$ cat src/rtl/psm_deadtime_pkg.sv
// Shared types and output codes for the psm_deadtime dead-time inserter.
package psm_deadtime_pkg;

    typedef enum logic [1:0] {
        OFF  = 2'd0,
        HIGH = 2'd1,
        LOW  = 2'd2
    } state_t;

    // oPSM bit 0 drives the high side, bit 1 the low side
    localparam logic [1:0] OUT_OFF  = 2'b00;
    localparam logic [1:0] OUT_HIGH = 2'b01;
    localparam logic [1:0] OUT_LOW  = 2'b10;

endpackage

$ cat src/rtl/psm_deadtime_counter.sv
// Loadable down-counter that saturates at zero; done flags that the next decrement ends the interval.
module psm_deadtime_counter #(
    parameter int BITS_DATA = 8
) (
    input  logic                 clk,
    input  logic                 rst_n,
    input  logic                 load,
    input  logic [BITS_DATA-1:0] load_value,
    input  logic                 dec,
    output logic                 done
);

    logic [BITS_DATA-1:0] count_reg;

    always_ff @(posedge clk or negedge rst_n) begin
        if (!rst_n) begin
            count_reg <= '0;
        end else if (load) begin
            count_reg <= load_value;
        end else if (dec && (count_reg != '0)) begin
            count_reg <= count_reg - 1'b1;
        end
    end

    // A loaded value of D releases the output on the D-th edge after the load
    assign done = (count_reg <= BITS_DATA'(1));

endmodule

$ cat src/rtl/psm_deadtime.sv
// Dead-time inserter for one PSM/PWM phase leg: complementary gate pair with programmable off gap.
// Optional PSM_DEADTIME_SYNC_EN adds a 2-flop synchronizer on iPSM ahead of edge detection.
module psm_deadtime
    import psm_deadtime_pkg::*;
#(
    parameter int BITS_DATA = 8
) (
    input  logic                 CLK,
    input  logic                 RST,
    input  logic [BITS_DATA-1:0] iDEADTIME,
    input  logic                 iPSM,
    output logic [1:0]           oPSM
);

    logic psm_s;
    logic psm_valid;

`ifdef PSM_DEADTIME_SYNC_EN
    logic [1:0] sync_reg;
    logic [1:0] vld_reg;

    // vld_reg holds off the post-reset transition until real samples reach the FSM
    always_ff @(posedge CLK or negedge RST) begin
        if (!RST) begin
            sync_reg <= '0;
            vld_reg  <= '0;
        end else begin
            sync_reg <= {sync_reg[0], iPSM};
            vld_reg  <= {vld_reg[0], 1'b1};
        end
    end

    assign psm_s     = sync_reg[1];
    assign psm_valid = vld_reg[1];
`else
    assign psm_s     = iPSM;
    assign psm_valid = 1'b1;
`endif

    state_t     state_reg;
    logic       held_reg;
    logic       started_reg;
    logic [1:0] out_reg;
    logic       transition;
    logic       zero_dead;
    logic       cnt_done;

    // The first valid sample after reset counts as a transition to that level
    assign transition = psm_valid && (!started_reg || (psm_s != held_reg));
    assign zero_dead  = (iDEADTIME == '0);

    psm_deadtime_counter #(
        .BITS_DATA (BITS_DATA)
    ) u_counter (
        .clk        (CLK),
        .rst_n      (RST),
        .load       (transition),
        .load_value (iDEADTIME),
        .dec        (state_reg == OFF),
        .done       (cnt_done)
    );

    always_ff @(posedge CLK or negedge RST) begin
        if (!RST) begin
            state_reg   <= OFF;
            held_reg    <= 1'b0;
            started_reg <= 1'b0;
            out_reg     <= OUT_OFF;
        end else if (transition) begin
            started_reg <= 1'b1;
            held_reg    <= psm_s;
            if (zero_dead) begin
                state_reg <= psm_s ? HIGH : LOW;
                out_reg   <= psm_s ? OUT_HIGH : OUT_LOW;
            end else begin
                state_reg <= OFF;
                out_reg   <= OUT_OFF;
            end
        end else if ((state_reg == OFF) && started_reg && cnt_done) begin
            state_reg <= held_reg ? HIGH : LOW;
            out_reg   <= held_reg ? OUT_HIGH : OUT_LOW;
        end
    end

    assign oPSM = out_reg;

endmodule

$ cat config.mk
export PLATFORM = ihp-sg13g2
export DESIGN_NAME = psm_deadtime
export DESIGN_NICKNAME = d
export VERILOG_FILES = /design/src/rtl/psm_deadtime_pkg.sv /design/src/rtl/psm_deadtime_counter.sv /design/src/rtl/psm_deadtime.sv
export SDC_FILE = /design/constraint.sdc
export NUM_CORES = 1
export LEC_CHECK = 0
export BUFFER_PORTS_ARGS = -buffer_cell sg13g2_buf_2
export CAP_MARGIN = 10
export CORE_AREA = 18 18 81 84
export CTS_CLUSTER_SIZE = 4
export DETAILED_ROUTE_END_ITERATION = 6
export DIE_AREA = 0 0 99 102
export HOLD_SLACK_MARGIN = 0.06
export PLACE_DENSITY = 0.48
export REMOVE_ABC_BUFFERS = 1
export SYNTH_ARGS = -nofsm -noshare
export SYNTH_HDL_FRONTEND = slang
export SYNTH_SLANG_ARGS = --single-unit
$ cat constraint.sdc
create_clock -name CLK -period 1.1 [get_ports CLK]
set_input_delay 0.22 -clock CLK [delete_from_list [all_inputs] [get_ports CLK]]
set_output_delay 0.22 -clock CLK [all_outputs]
set_load 0.02 [all_outputs]
$ cat ihp-sg13g2_excerpts/config.mk
# From ihp-sg13g2/config.mk (excerpt)
# A value set with ?= is a default, which the design's own settings replace.
export DONT_USE_CELLS += \
sg13g2_lgcp_1 \
sg13g2_sighold \
sg13g2_slgcp_1 \
sg13g2_dfrbp_2
export IO_PLACER_V ?= Metal2
export IO_PLACER_H ?= Metal3
export CORE_MARGIN ?= 17.5
export PLACE_DENSITY ?= 0.65
export MIN_ROUTING_LAYER    ?= Metal2
export MAX_ROUTING_LAYER    ?= Metal5
$ cat ihp-sg13g2_excerpts/tech.lef
# From ihp-sg13g2/lef/sg13g2_tech.lef (excerpt)
LAYER Metal2
  TYPE ROUTING ;
  DIRECTION VERTICAL ;
  PITCH 0.48 ;
  WIDTH 0.20 ;
END Metal2
LAYER Metal3
  TYPE ROUTING ;
  DIRECTION HORIZONTAL ;
  PITCH 0.42 ;
  WIDTH 0.20 ;
END Metal3
LAYER Metal4
  TYPE ROUTING ;
  DIRECTION VERTICAL ;
  PITCH 0.48 ;
  WIDTH 0.20 ;
END Metal4
LAYER Metal5
  TYPE ROUTING ;
  DIRECTION HORIZONTAL ;
  PITCH 0.42 ;
  WIDTH 0.20 ;
END Metal5
# From ihp-sg13g2/lef/sg13g2_stdcell.lef (excerpt)
SITE CoreSite
  CLASS CORE ;
  SIZE 0.48 BY 3.78 ;
END CoreSite
$ cat ihp-sg13g2_excerpts/setRC.tcl
# From ihp-sg13g2/setRC.tcl (excerpt)
# Resistance in kohm and capacitance in pF, per um of wire. Final timing uses extracted values instead.
set_layer_rc -layer Metal2 -resistance 2.53519E-03 -capacitance 1.69121E-04
set_layer_rc -layer Metal3 -resistance 1.54329E-03 -capacitance 1.82832E-04
set_layer_rc -layer Metal4 -resistance 6.31424E-04 -capacitance 1.66454E-04
set_layer_rc -layer Metal5 -resistance 6.84051E-04 -capacitance 8.57431E-05
set_wire_rc -signal -resistance 2.07259E-03 -capacitance 1.73072E-04
set_wire_rc -clock -resistance 2.48603E-03 -capacitance 1.44812E-04
$ cat ihp-sg13g2_excerpts/cells.lib
/* Excerpt of the cell library that the flow read, with its values unchanged. Cells: for some kinds
   of gate, the type with the most total area after synthesis of the first run. Some cells of the
   worst setup path after layout of the first run are included. Delay tables are given for some arcs
   of that path, cut to the rows and columns near its slews and loads. Where several tables fit an
   arc's edges, the slowest sets its delay; tables that set no delay on this path are left out.
   Other cells, attributes and tables are omitted. */
/* ihp-sg13g2/lib/sg13g2_stdcell_typ_1p20V_25C.lib */
library (sg13g2_stdcell_typ_1p20V_25C) {
  delay_model : table_lookup;
  capacitive_load_unit (1,pf);
  leakage_power_unit : "1pW";
  time_unit : "1ns";
  voltage_unit : "1V";
  nom_temperature : 25;
  nom_voltage : 1.2;
  operating_conditions (sg13g2_stdcell_typ_1p20V_25C) {
    process : 1;
    temperature : 25;
    voltage : 1.2;
  }
  lu_table_template (TIMING_DELAY_7x7ds1) {
    variable_1 : input_net_transition;
    variable_2 : total_output_net_capacitance;
  }
  cell (sg13g2_buf_1) {
    area : 7.2576;
    pin (X) {
      direction : "output";
      function : "A";
      timing () {
        related_pin : "A";
        timing_sense : positive_unate;
        timing_type : combinational;
        cell_fall (TIMING_DELAY_7x7ds1) {
          index_1 ("0.0186, 0.0966");
          index_2 ("0.0234, 0.039");
          values ( \
            "0.107891, 0.142774", \
            "0.142136, 0.177085" \
          );
        }
      }
    }
    pin (A) {
      direction : "input";
      capacitance : 0.00226339;
      rise_capacitance : 0.00229273;
      fall_capacitance : 0.00223405;
    }
  }
  cell (sg13g2_dfrbpq_1) {
    area : 48.9888;
    cell_leakage_power : 510.516;
    pin (Q) {
      direction : "output";
      function : "IQ";
      timing () {
        related_pin : "CLK";
        timing_sense : non_unate;
        timing_type : rising_edge;
        cell_fall (TIMING_DELAY_7x7ds1) {
          index_1 ("0.0186, 0.0966");
          index_2 ("0.001, 0.0234");
          values ( \
            "0.154285, 0.209118", \
            "0.191894, 0.246853" \
          );
        }
      }
    }
    pin (CLK) {
      direction : "input";
      capacitance : 0.00276968;
      rise_capacitance : 0.00296935;
      fall_capacitance : 0.00253673;
    }
    pin (D) {
      direction : "input";
      capacitance : 0.00141962;
      rise_capacitance : 0.00140953;
      fall_capacitance : 0.00142972;
    }
    pin (RESET_B) {
      direction : "input";
      capacitance : 0.00508666;
      rise_capacitance : 0.00509659;
      fall_capacitance : 0.00507838;
    }
    ff (IQ,IQN) {
      clear : "RESET_B'";
      clocked_on : "CLK";
      next_state : "D";
    }
  }
  cell (sg13g2_nand2_1) {
    area : 7.2576;
    cell_leakage_power : 81.2456;
    pin (Y) {
      direction : "output";
      function : "!(A*B)";
    }
    pin (A) {
      direction : "input";
      capacitance : 0.00288593;
      rise_capacitance : 0.00292764;
      fall_capacitance : 0.00284422;
    }
    pin (B) {
      direction : "input";
      capacitance : 0.00297812;
      rise_capacitance : 0.00309603;
      fall_capacitance : 0.0028602;
    }
  }
  cell (sg13g2_nor4_2) {
    area : 21.7728;
    pin (Y) {
      direction : "output";
      function : "!(A+B+C+D)";
      timing () {
        related_pin : "C";
        timing_sense : negative_unate;
        timing_type : combinational;
        cell_rise (TIMING_DELAY_7x7ds1) {
          index_1 ("0.0186, 0.0966, 0.174");
          index_2 ("0.001, 0.0468");
          values ( \
            "0.0914896, 0.366506", \
            "0.115165, 0.392629", \
            "0.13108, 0.416917" \
          );
        }
      }
    }
    pin (A) {
      direction : "input";
      capacitance : 0.00575888;
      rise_capacitance : 0.00569235;
      fall_capacitance : 0.0058254;
    }
    pin (B) {
      direction : "input";
      capacitance : 0.00571716;
      rise_capacitance : 0.00569981;
      fall_capacitance : 0.0057345;
    }
    pin (C) {
      direction : "input";
      capacitance : 0.00567206;
      rise_capacitance : 0.00570015;
      fall_capacitance : 0.00564397;
    }
    pin (D) {
      direction : "input";
      capacitance : 0.00553397;
      rise_capacitance : 0.00571868;
      fall_capacitance : 0.00534926;
    }
  }
  cell (sg13g2_o21ai_1) {
    area : 9.072;
    cell_leakage_power : 126.64;
    pin (Y) {
      direction : "output";
      function : "!((A1+A2)*B1)";
      timing () {
        related_pin : "A2";
        timing_sense : negative_unate;
        timing_type : combinational;
        cell_fall (TIMING_DELAY_7x7ds1) {
          index_1 ("0.0186, 0.0966");
          index_2 ("0.001, 0.0234");
          values ( \
            "0.0393224, 0.133673", \
            "0.0625656, 0.168741" \
          );
        }
      }
    }
    pin (A1) {
      direction : "input";
      capacitance : 0.00337155;
      rise_capacitance : 0.00346418;
      fall_capacitance : 0.00327892;
    }
    pin (A2) {
      direction : "input";
      capacitance : 0.0033406;
      rise_capacitance : 0.00352754;
      fall_capacitance : 0.00315366;
    }
    pin (B1) {
      direction : "input";
      capacitance : 0.00320963;
      rise_capacitance : 0.00329962;
      fall_capacitance : 0.00311964;
    }
  }
  cell (sg13g2_or3_1) {
    area : 12.7008;
    pin (X) {
      direction : "output";
      function : "(A+B+C)";
      timing () {
        related_pin : "A";
        timing_sense : positive_unate;
        timing_type : combinational;
        cell_fall (TIMING_DELAY_7x7ds1) {
          index_1 ("0.0186, 0.0966");
          index_2 ("0.001, 0.0234, 0.039");
          values ( \
            "0.132965, 0.207909, 0.245782", \
            "0.159973, 0.235072, 0.273302" \
          );
        }
      }
    }
    pin (A) {
      direction : "input";
      capacitance : 0.00259423;
      rise_capacitance : 0.00260481;
      fall_capacitance : 0.00258366;
    }
    pin (B) {
      direction : "input";
      capacitance : 0.00252763;
      rise_capacitance : 0.00256438;
      fall_capacitance : 0.00249088;
    }
    pin (C) {
      direction : "input";
      capacitance : 0.00240308;
      rise_capacitance : 0.00249939;
      fall_capacitance : 0.00230678;
    }
  }
  cell (sg13g2_xnor2_1) {
    area : 14.5152;
    pin (Y) {
      direction : "output";
      function : "!(A^B)";
      timing () {
        related_pin : "B";
        timing_sense : positive_unate;
        timing_type : combinational;
        when : "A";
        cell_rise (TIMING_DELAY_7x7ds1) {
          index_1 ("0.0966, 0.174");
          index_2 ("0.001, 0.0234");
          values ( \
            "0.100331, 0.168662", \
            "0.121679, 0.190904" \
          );
        }
      }
    }
    pin (A) {
      direction : "input";
      capacitance : 0.00562179;
      rise_capacitance : 0.00565498;
      fall_capacitance : 0.0055886;
    }
    pin (B) {
      direction : "input";
      capacitance : 0.00508831;
      rise_capacitance : 0.00510961;
      fall_capacitance : 0.00506701;
    }
  }
}
## The excerpt's cells in the synthesized netlist of the first run

Cells by type:

| cell | count | area of all instances (um2) |
|---|---|---|
| dfrbpq_1 | 12 | 587.9 |
| o21ai_1 | 11 | 99.8 |
| nand2_1 | 9 | 65.3 |
| nor4_2 | 2 | 43.5 |
| xnor2_1 | 2 | 29.0 |
| or3_1 | 1 | 12.7 |
| buf_1 | 1 | 7.3 |
| other types (15) | 32 | 339.3 |
| total | 70 | 1184.8 |

## Cell delays on the worst setup path of the routed design of the first run

Loads are pin plus wire capacitance. Wire resistance can move a delay away from a plain table lookup.

| launch | value |
|---|---|
| path type | reg2reg |
| clock arrival at the launching flip-flop | 0.1677 ns |

Arc by arc:

| cell | arc | edges | input wire delay (ns) | input transition (ns) | load (pF) | cell delay (ns) |
|---|---|---|---|---|---|---|
| dfrbpq_1 | CLK -> Q | rise -> fall | 0.0000 | 0.0719 | 0.0182 | 0.2219 |
| or3_1 | A -> X | fall -> fall | 0.0002 | 0.0636 | 0.0110 | 0.1820 |
| buf_1 | A -> X | fall -> fall | 0.0001 | 0.0571 | 0.0322 | 0.1445 |
| nor4_2 | C -> Y | fall -> rise | 0.0001 | 0.1054 | 0.0102 | 0.1727 |
| xnor2_1 | B -> Y | rise -> rise | 0.0001 | 0.1481 | 0.0041 | 0.1240 |
| o21ai_1 | A2 -> Y | rise -> fall | 0.0000 | 0.0831 | 0.0018 | 0.0623 |

| at the end point | value |
|---|---|
| arrival | 1.0755 ns |
| required time | 1.1592 ns |
| setup slack | 0.0837 ns |

==> results of run 1 <==
## per-layer routing
| metal | global-route usage [%] | wire, um | part of all wire [%] | vias up |
|---|---|---|---|---|
| Metal5 | 0 | 0 | 0 | - |
| Metal4 | 0 | 8 | 0.38 | 0 |
| Metal3 | 5.20 | 948 | 45 | 4 |
| Metal2 | 7.80 | 1150 | 55 | 249 |
| Metal1 | - | - | - | 299 |
## cell type report
class	instances	area, sq um
fillers	270	2670
flip-flops and latches	12	588
multi-input cells	51	543
repair buffers	19	160
clock buffers	3	27.2
inverters	3	16.3
tie cells	1	7.26
## worst max-delay path: stages, from the launching register on
cell and delay [ns]:
dfrbpq_1 0.22, or3_1 0.18, buf_1 0.14, nor4_2 0.17, xnor2_1 0.12, o21ai_1 0.06
## placed cells by master (no fill, tap or decap), drive strengths merged
cell    count
nor2b       1
and2        1
nor2        1
or3         3
mux2        2
xnor2       2
dfrbpq     12
a21oi       6
a21o        3
buf        22
inv         3
or4         1
nor4        6
nor3        4
nand2       9
tiehi       1
xor2        1
o21ai      11
## cells in the mapped netlist
| library cell | number |
|---|---|
| dfrbpq_1 | 12 |
| nor4_2 | 2 |
| a21o_1 | 3 |
| nor2_1 | 1 |
| nor2b_1 | 1 |
| nor4_1 | 4 |
| or3_2 | 2 |
| o21ai_1 | 11 |
| or4_1 | 1 |
| a21oi_1 | 6 |
| nor3_1 | 4 |
| buf_2 | 1 |
| nand2_1 | 9 |
| or3_1 | 1 |
| xnor2_1 | 2 |
| mux2_1 | 2 |
| inv_1 | 3 |
| tiehi | 1 |
| and2_1 | 1 |
| buf_1 | 1 |
| buf_4 | 1 |
| xor2_1 | 1 |
## how the worst min path moves through the flow
stage	start	slack, ns	endpoint
finish	iPSM	0.16	held_reg
global route	iPSM	0.15	held_reg
CTS	iPSM	0.16	held_reg
detailed placement	u_counter.count_reg[3]	0.33	u_counter.count_reg[3]
global placement	u_counter.count_reg[3]	0.33	u_counter.count_reg[3]
floorplan	iPSM	0.25	held_reg
## stage by stage
stage                     power, mW  hold slack [ns]  worst slack (ns)  util [%]
after floorplan               0.735            0.252            0.0923         -
after global placement        0.788            0.333             0.100      32.8
after detailed placement      0.787            0.332             0.101      32.8
after CTS                     0.929            0.158            0.0790      33.4
after global routing          0.965            0.147            0.0150      33.4
final                         0.921            0.162            0.0837      33.4
## where the power goes
group          switching (mW)  internal (mW)  total [mW]
clock network          0.0888         0.0547       0.144
registers              0.0224          0.624       0.647
logic                  0.0701         0.0603       0.130
## kinds of logic after synthesis
group,count (synthesis)
buf+inv,6
xor+xnor,3
other cells,1
simple gates,26
compound gates,20
mux,2
flops,12
==> reports/metrics.cfg, run 1 <==
[final_layout]
layout.nets = 102
stdcell_area_sq_um = 1340
largest_reg_flops = 8
fin_cells = 89
syn_to_final_growth_pct = 13.2
diodes = 0
drive_above_1_share_pct = 21.3

[grt]
antenna_found_initial = 0
grt_max_degree = 9
groute.usage.overall_pct = 3.19
grt_pass1_wl_um = 3450
gr-total-overflow = 0
grt_pass1_vias = 578

[cts]
clk_transition_reported_paths_ns = 0.07
clk_path_buf_depth = 2
clock_latency_ns = 0.17
postCtsSetupRepairBufs = 0
numCtsBuffers = 3
root_buffer = buf_2
cts_hold_buf = 0
cts_tree = done
cts_sinks = 12
ctsHtreeMaxLevel = 1
cts_resized = 0

[setup_path]
startpoint_type = flop
regToRegStartpoint = u_counter.count_reg[1]
crit_end = u_counter.count_reg[5]
setup.worst_path.end_class = flop
worstSetupPathType = reg2reg
worstSetupStartpoint = u_counter.count_reg[1]
rr_endpoint = u_counter.count_reg[5]
rrSetupSlack_ns = 0.08
cp.required_ns = 1.16
crit_fanout = 7
r2r_cells = 5
cp.arrival_ns = 1.08

[drt]
drc = 0
dr.pass1.iters = 4
wire_per_inst_um = 23.7
via_count = 552
wirelength_um = 2110
drtIter0Drc = 50
ant_nets = 0
viasPerCell = 6.20

[placed_design]
placed_cells = 86
io_buffers = 12
gp_congestion = 0.477
post_dp_cell_area_sq_um = 1310
dp_hpwl_um = 1700

[sta]
rsz0062_at_grt = no
hold_viol = 0
setup_viol = 0
fin_crit_ns = 1.02
worstMarginPinSlew_ns = 0.242
tns_ns = 0
report.final.slew_viol_count = 0
timing.fmax_ghz = 0.984
period_share_pct = 92.4
fin_skew_ns = 0.00514
drv_fanout = 0
max_slew_margin_pct = 90.3

[yosys]
synth-compound-area-share_pct = 16.2
seq_area_frac_synth_pct = 49.6
yosysTopAreaCell = dfrbpq_1
synth.distinct_cells = 22
synth.top_cell.area_share_pct = 49.6
synth_xor_xnor_area_share_pct = 3.68
yosys.area_share.simple_pct = 22.8
synth_area_sq_um = 1180
synth_area_per_cell_sq_um = 16.9
netlist_instances = 70
synth_comb_area_leader = simple AND/OR/NAND/NOR gates
muxShareOfSynthArea_pct = 3.06
ys_ff_latch = 12
ys_top_cells_by_area = dfrbpq_1 (50%), o21ai_1 (8.4%), nand2_1 (5.5%)
ys_warn_count = 1

[outcome]
outcome = complete, no violations

[floorplan]
start_util_pct = 29.5
die_w_um = 99
die_h_um = 102
ios = 13
fp-row-count = 17
nWellTaps = 0
dieArea_sq_um = 10100
core_area_sq_um = 4010

[power]
power_density_nw_per_um2 = 687
ir_worst_vdd_mv = 5.89
p_leak_nw = 171

[worst_hold_path]
hp-class = in2reg
hold_depth = 1

[flow_run]
maxCapViolations = 0

(Power assumes the default switching activity.)
==> run 2: changes to the inputs <==
==> constraint.sdc (replaced) <==
create_clock -name CLK -period 1.1 [get_ports CLK]
set_input_delay 0.165 -clock CLK [delete_from_list [all_inputs] [get_ports CLK]]
set_output_delay 0.165 -clock CLK [all_outputs]
set_load 0.02 [all_outputs]
==> run 2 against run 1 <==
Net effect:
- hold slack worse by 0.068 ns
- critical path type unchanged
- largest cell class unchanged
- critical path depth down 1
- die area unchanged
- highest routed layer unchanged
- critical endpoint is now u_counter.count_reg[6]
==> reports/metrics.cfg, run 2 (synthesis results as in run 1) <==
[setup_path]
cp.required_ns = 1.17
crit_end = u_counter.count_reg[6]
startpoint_type = flop
crit_top_cell = mux2_1
cpPeakStageDelay_ns = 0.22
crit_fanout = 4
rr_endpoint = u_counter.count_reg[6]
regToRegStartpoint = u_counter.count_reg[1]
worstSetupStartpoint = u_counter.count_reg[1]
setup.worst_path.end_class = flop
cp.arrival_ns = 1.05
worstPathCellList = or3_1 -> nor4_2 -> mux2_1 -> mux2_1
r2r_cells = 4
slowest_stage = dfrbpq_1
rrSetupSlack_ns = 0.12
worstSetupPathType = reg2reg

[placed_design]
placed_cells = 86
io_buffers = 12
dp_hpwl_um = 1770
gp_congestion = 0.476

[drt]
wire_per_inst_um = 24.4
dr.pass1.iters = 4
via_count = 556
routed-wl-metal4_um = 17
drtIter0Drc = 25
drc = 0
viasPerCell = 6.25
ant_nets = 0
wl_metal3_um = 962
wl_metal2_um = 1190
wirelength_um = 2170

[final_layout]
layout.nets = 102
drive_above_1_share_pct = 22.5
diodes = 0
largest_reg_flops = 8
fin_cells = 89
syn_to_final_growth_pct = 13.3
final_cell_mix = buf_2 (16), dfrbpq_1 (12), o21ai_1 (11), nand2_1 (9)
n_fill_cell = 282
layout_commonest_cell = buf_2

[cts]
clock_latency_ns = 0.17
root_buffer = buf_2
clk_path_buf_depth = 2
clk_transition_reported_paths_ns = 0.08
cts_sinks = 12
numCtsBuffers = 3
cts_tree = done
ctsHtreeMaxLevel = 1

[sta]
hold_viol = 0
timing.fmax_ghz = 1.02
report.final.slew_viol_count = 0
tns_ns = 0
max_slew_margin_pct = 89.8
period_share_pct = 89.2
setup_viol = 0
worstMarginPinSlew_ns = 0.255
rsz0062_at_grt = no
fin_crit_ns = 0.981
drv_fanout = 0
fin_skew_ns = 0.00603

[floorplan]
dieArea_sq_um = 10100
ios = 13
nWellTaps = 0
fp-row-count = 17
die_w_um = 99
core_area_sq_um = 4010
die_h_um = 102
start_util_pct = 29.5

[grt]
grt_max_degree = 9
grt_pass1_vias = 591
antenna_found_initial = 0
gr-total-overflow = 0
grt_pass1_wl_um = 3710
groute.usage.overall_pct = 3.40

[flow_run]
maxCapViolations = 0

[worst_hold_path]
hp-class = in2reg

[outcome]
outcome = complete, no violations

[power]
ir_worst_vdd_mv = 4.20
power_mw = 0.927
p_leak_nw = 167
power_density_nw_per_um2 = 690

[run 2: cell count changes in the layout (fill, tap and decap cells not counted)]
| cell | previous run | this run |
|---|---|---|
| buf_1 | 7 | 6 |
| buf_2 | 15 | 16 |
[run 2: metal layers]
layer / up-vias / global-route usage, % / part of all wire [%]
Metal1: 298 / - / -
Metal2: 255 / 8.60 / 55
Metal3: 3 / 5.31 / 44
Metal4: 0 / 0 / 0.78
Metal5: - / 0 / 0
[run 2: cell type report]
type,count,area [sq um],area share [%]
Tie cell,1,7.26,0.541
Clock buffer,3,27.2,2.03
Timing Repair Buffer,19,161,12.0
Sequential cell,12,588,43.8
Inverter,3,16.3,1.22
Multi-Input combinational cell,51,543,40.4
[run 2: worst min-delay path by stage]
| stage | from | to | cells after the start |
|---|---|---|---|
| after floorplan | iPSM | held_reg | 0 |
| after global placement | iPSM | held_reg | 1 |
| after detailed placement | iPSM | held_reg | 1 |
| after CTS | iPSM | held_reg | 1 |
| after global routing | iPSM | held_reg | 1 |
| final | iPSM | held_reg | 1 |
[run 2: what timing repair did]
| action | 4_1_cts | 5_1_grt |
|---|---|---|
| resized for setup | 0 | 1 |
| hold buffers | 0 | 0 |
| setup buffers | 0 | 0 |
| setup endpoints to repair | 0 | 1 |
[run 2: through the flow]
| stage | utilization [%] | hold WS (ns) | setup WS (ns) | area, sq um |
|---|---|---|---|---|
| floorplan | - | 0.197 | 0.0923 | 1150 |
| detailed placement | 32.8 | 0.283 | 0.103 | 1310 |
| CTS | 33.4 | 0.0907 | 0.0855 | 1340 |
| global placement | 32.8 | 0.283 | 0.0978 | 1310 |
| finish | 33.5 | 0.0939 | 0.119 | 1340 |
| global route | 33.5 | 0.0786 | 0.0107 | 1340 |
[run 2: critical path: cells and delay by family, from the launching register on]
family	cells	cell delay (ns)
AND/OR/NAND/NOR	2	0.35
multiplexers	2	0.31
flip-flops	1	0.22
[run 2: power by group]
part           internal [mW]  switching, mW  total (mW)
logic                 0.0611         0.0706       0.132
registers              0.624         0.0222       0.646
clock network         0.0549         0.0943       0.149
==> run 3: changes to the inputs <==
- CTS_CLUSTER_DIAMETER: unset -> 60
- SETUP_SLACK_MARGIN: unset -> 0.3
==> run 3 against run 2 <==
Net effect:
- combinational power rose by 46%
- clock skew fell by 0.0058 ns
- global-route usage rose by 0.19 points
- utilization rose by 5.1 points
- fmax fell by 0.55%
- total power rose by 6.4%
- flip-flop and latch count did not move
- setup slack got worse by 0.0054 ns
- first-iteration DRC count rose by 44%
- critical endpoint unchanged
- largest cell class unchanged
- highest routed layer unchanged
==> reports/metrics.cfg, run 3 (synthesis results as in run 1) <==
[floorplan]
nWellTaps = 0
start_util_pct = 29.5
die_w_um = 99
dieArea_sq_um = 10100
fp-row-count = 17
die_h_um = 102
ios = 13
core_area_sq_um = 4010

[drt]
dr.pass1.iters = 4
wire_per_inst_um = 24.4
wirelength_um = 2490
via_count = 616
ant_nets = 0
drtIter0Drc = 36
drc = 0
viasPerCell = 6.04

[worst_hold_path]
hold_depth = 1
hp-class = in2reg

[power]
power_frac_comb_pct = 19.6
power_mw = 0.987
netSwitchingFraction_pct = 20.6
p_int_mw = 0.783
power_density_nw_per_um2 = 638
switching_power_mw = 0.203
clockPowerShare_pct = 14.8
p_seq_share_pct = 65.6
ir_worst_vdd_mv = 3.61
p_leak_nw = 158

[sta]
worstMarginPinSlew_ns = 0.303
rsz0062_at_grt = yes
report.final.slew_viol_count = 0
fin_skew_ns = 0.000191
max_slew_margin_pct = 87.9
fin_crit_ns = 0.986
layout_setup_ws_ns = 0.114
hold_viol = 0
period_share_pct = 89.7
timing.fmax_ghz = 1.01
drv_fanout = 0
setup_viol = 0
tns_ns = 0

[grt]
groute.usage.overall_pct = 3.59
grt_pass1_vias = 626
grt_max_degree = 9
grt_pass1_wl_um = 3930
antenna_found_initial = 0
gr-total-overflow = 0

[final_layout]
stdcell_area_sq_um = 1550
layout.nets = 115
largest_reg_flops = 8
syn_to_final_growth_pct = 30.5
diodes = 0
n_fill_cell = 275
fin_cells = 102
drive_above_1_share_pct = 33.3
final_cell_mix = buf_2 (15), buf_1 (15), o21ai_1 (11), nand2_1 (9)

[cts]
clk_transition_reported_paths_ns = 0.07
clock_latency_ns = 0.17
root_buffer = buf_2
numCtsBuffers = 3
cts_tree = done
cts_hold_buf = 0
clk_path_buf_depth = 2
ctsHtreeMaxLevel = 1
cts_sinks = 12

[setup_path]
regToRegStartpoint = state_reg[1]
cp.required_ns = 1.16
worstSetupStartpoint = state_reg[1]
startpoint_type = flop
r2r_cells = 4
worstSetupPathType = reg2reg
rrSetupSlack_ns = 0.11
crit_fanout = 2
cp.arrival_ns = 1.05
crit_end = u_counter.count_reg[6]
setup.worst_path.end_class = flop
rr_endpoint = u_counter.count_reg[6]

[placed_design]
io_buffers = 12
preCtsSetupSlack_ns = 0.103
gp_congestion = 0.476
placed_cells = 86
post_dp_cell_area_sq_um = 1310
dp_hpwl_um = 1770

[outcome]
outcome = complete, no violations

[flow_run]
maxCapViolations = 0

run 3: per-stage QoR:
stage          hold slack (ns)  util, %
2_1_floorplan            0.197        -
3_3_place_gp             0.283     32.8
3_5_place_dp             0.283     32.8
4_1_cts                 0.0907     35.2
5_1_grt                 0.0787     38.6
6_report                0.0997     38.6
run 3: power groups by stage:
stage / Combinational, mW / Clock [mW] / Sequential (mW)
floorplan: 0.0800 / 0 / 0.656
global placement: 0.131 / 0 / 0.657
detailed placement: 0.132 / 0 / 0.657
CTS: 0.154 / 0.156 / 0.646
global route: 0.213 / 0.172 / 0.648
finish: 0.193 / 0.146 / 0.647
run 3: area by class of cell:
cell class	instances	area (sq um)	share of cell area, %
sequential	12	599	38.7
multi-input combinational	51	570	36.9
timing repair buffer	32	327	21.1
clock buffer	3	27.2	1.76
inverter	3	16.3	1.06
tie	1	7.26	0.469
run 3: worst min path at each step:
stage,start,to
3_5_place_dp,iPSM,held_reg
3_3_place_gp,iPSM,held_reg
4_1_cts,iPSM,held_reg
5_1_grt,iPSM,held_reg
6_report,iPSM,held_reg
2_1_floorplan,iPSM,held_reg
run 3: what timing repair did:
item                       in CTS  in global routing
pin swaps                       5                  8
gates resized for setup        11                 10
setup buffers                   5                  8
setup endpoints to repair      12                 12
run 3: metal layers:
layer / up-vias / GRT usage [%] / wire [um]
Metal1: 323 / - / -
Metal3: 8 / 5.43 / 1010
Metal5: - / 0 / 0
Metal4: 0 / 0 / 21
Metal2: 285 / 9.31 / 1460
run 3: worst max-delay path, stage by stage (launching register included):
cell      delay, ns
dfrbpq_1       0.19
or3_2          0.21
nor4_2         0.16
mux2_1         0.20
mux2_1         0.11
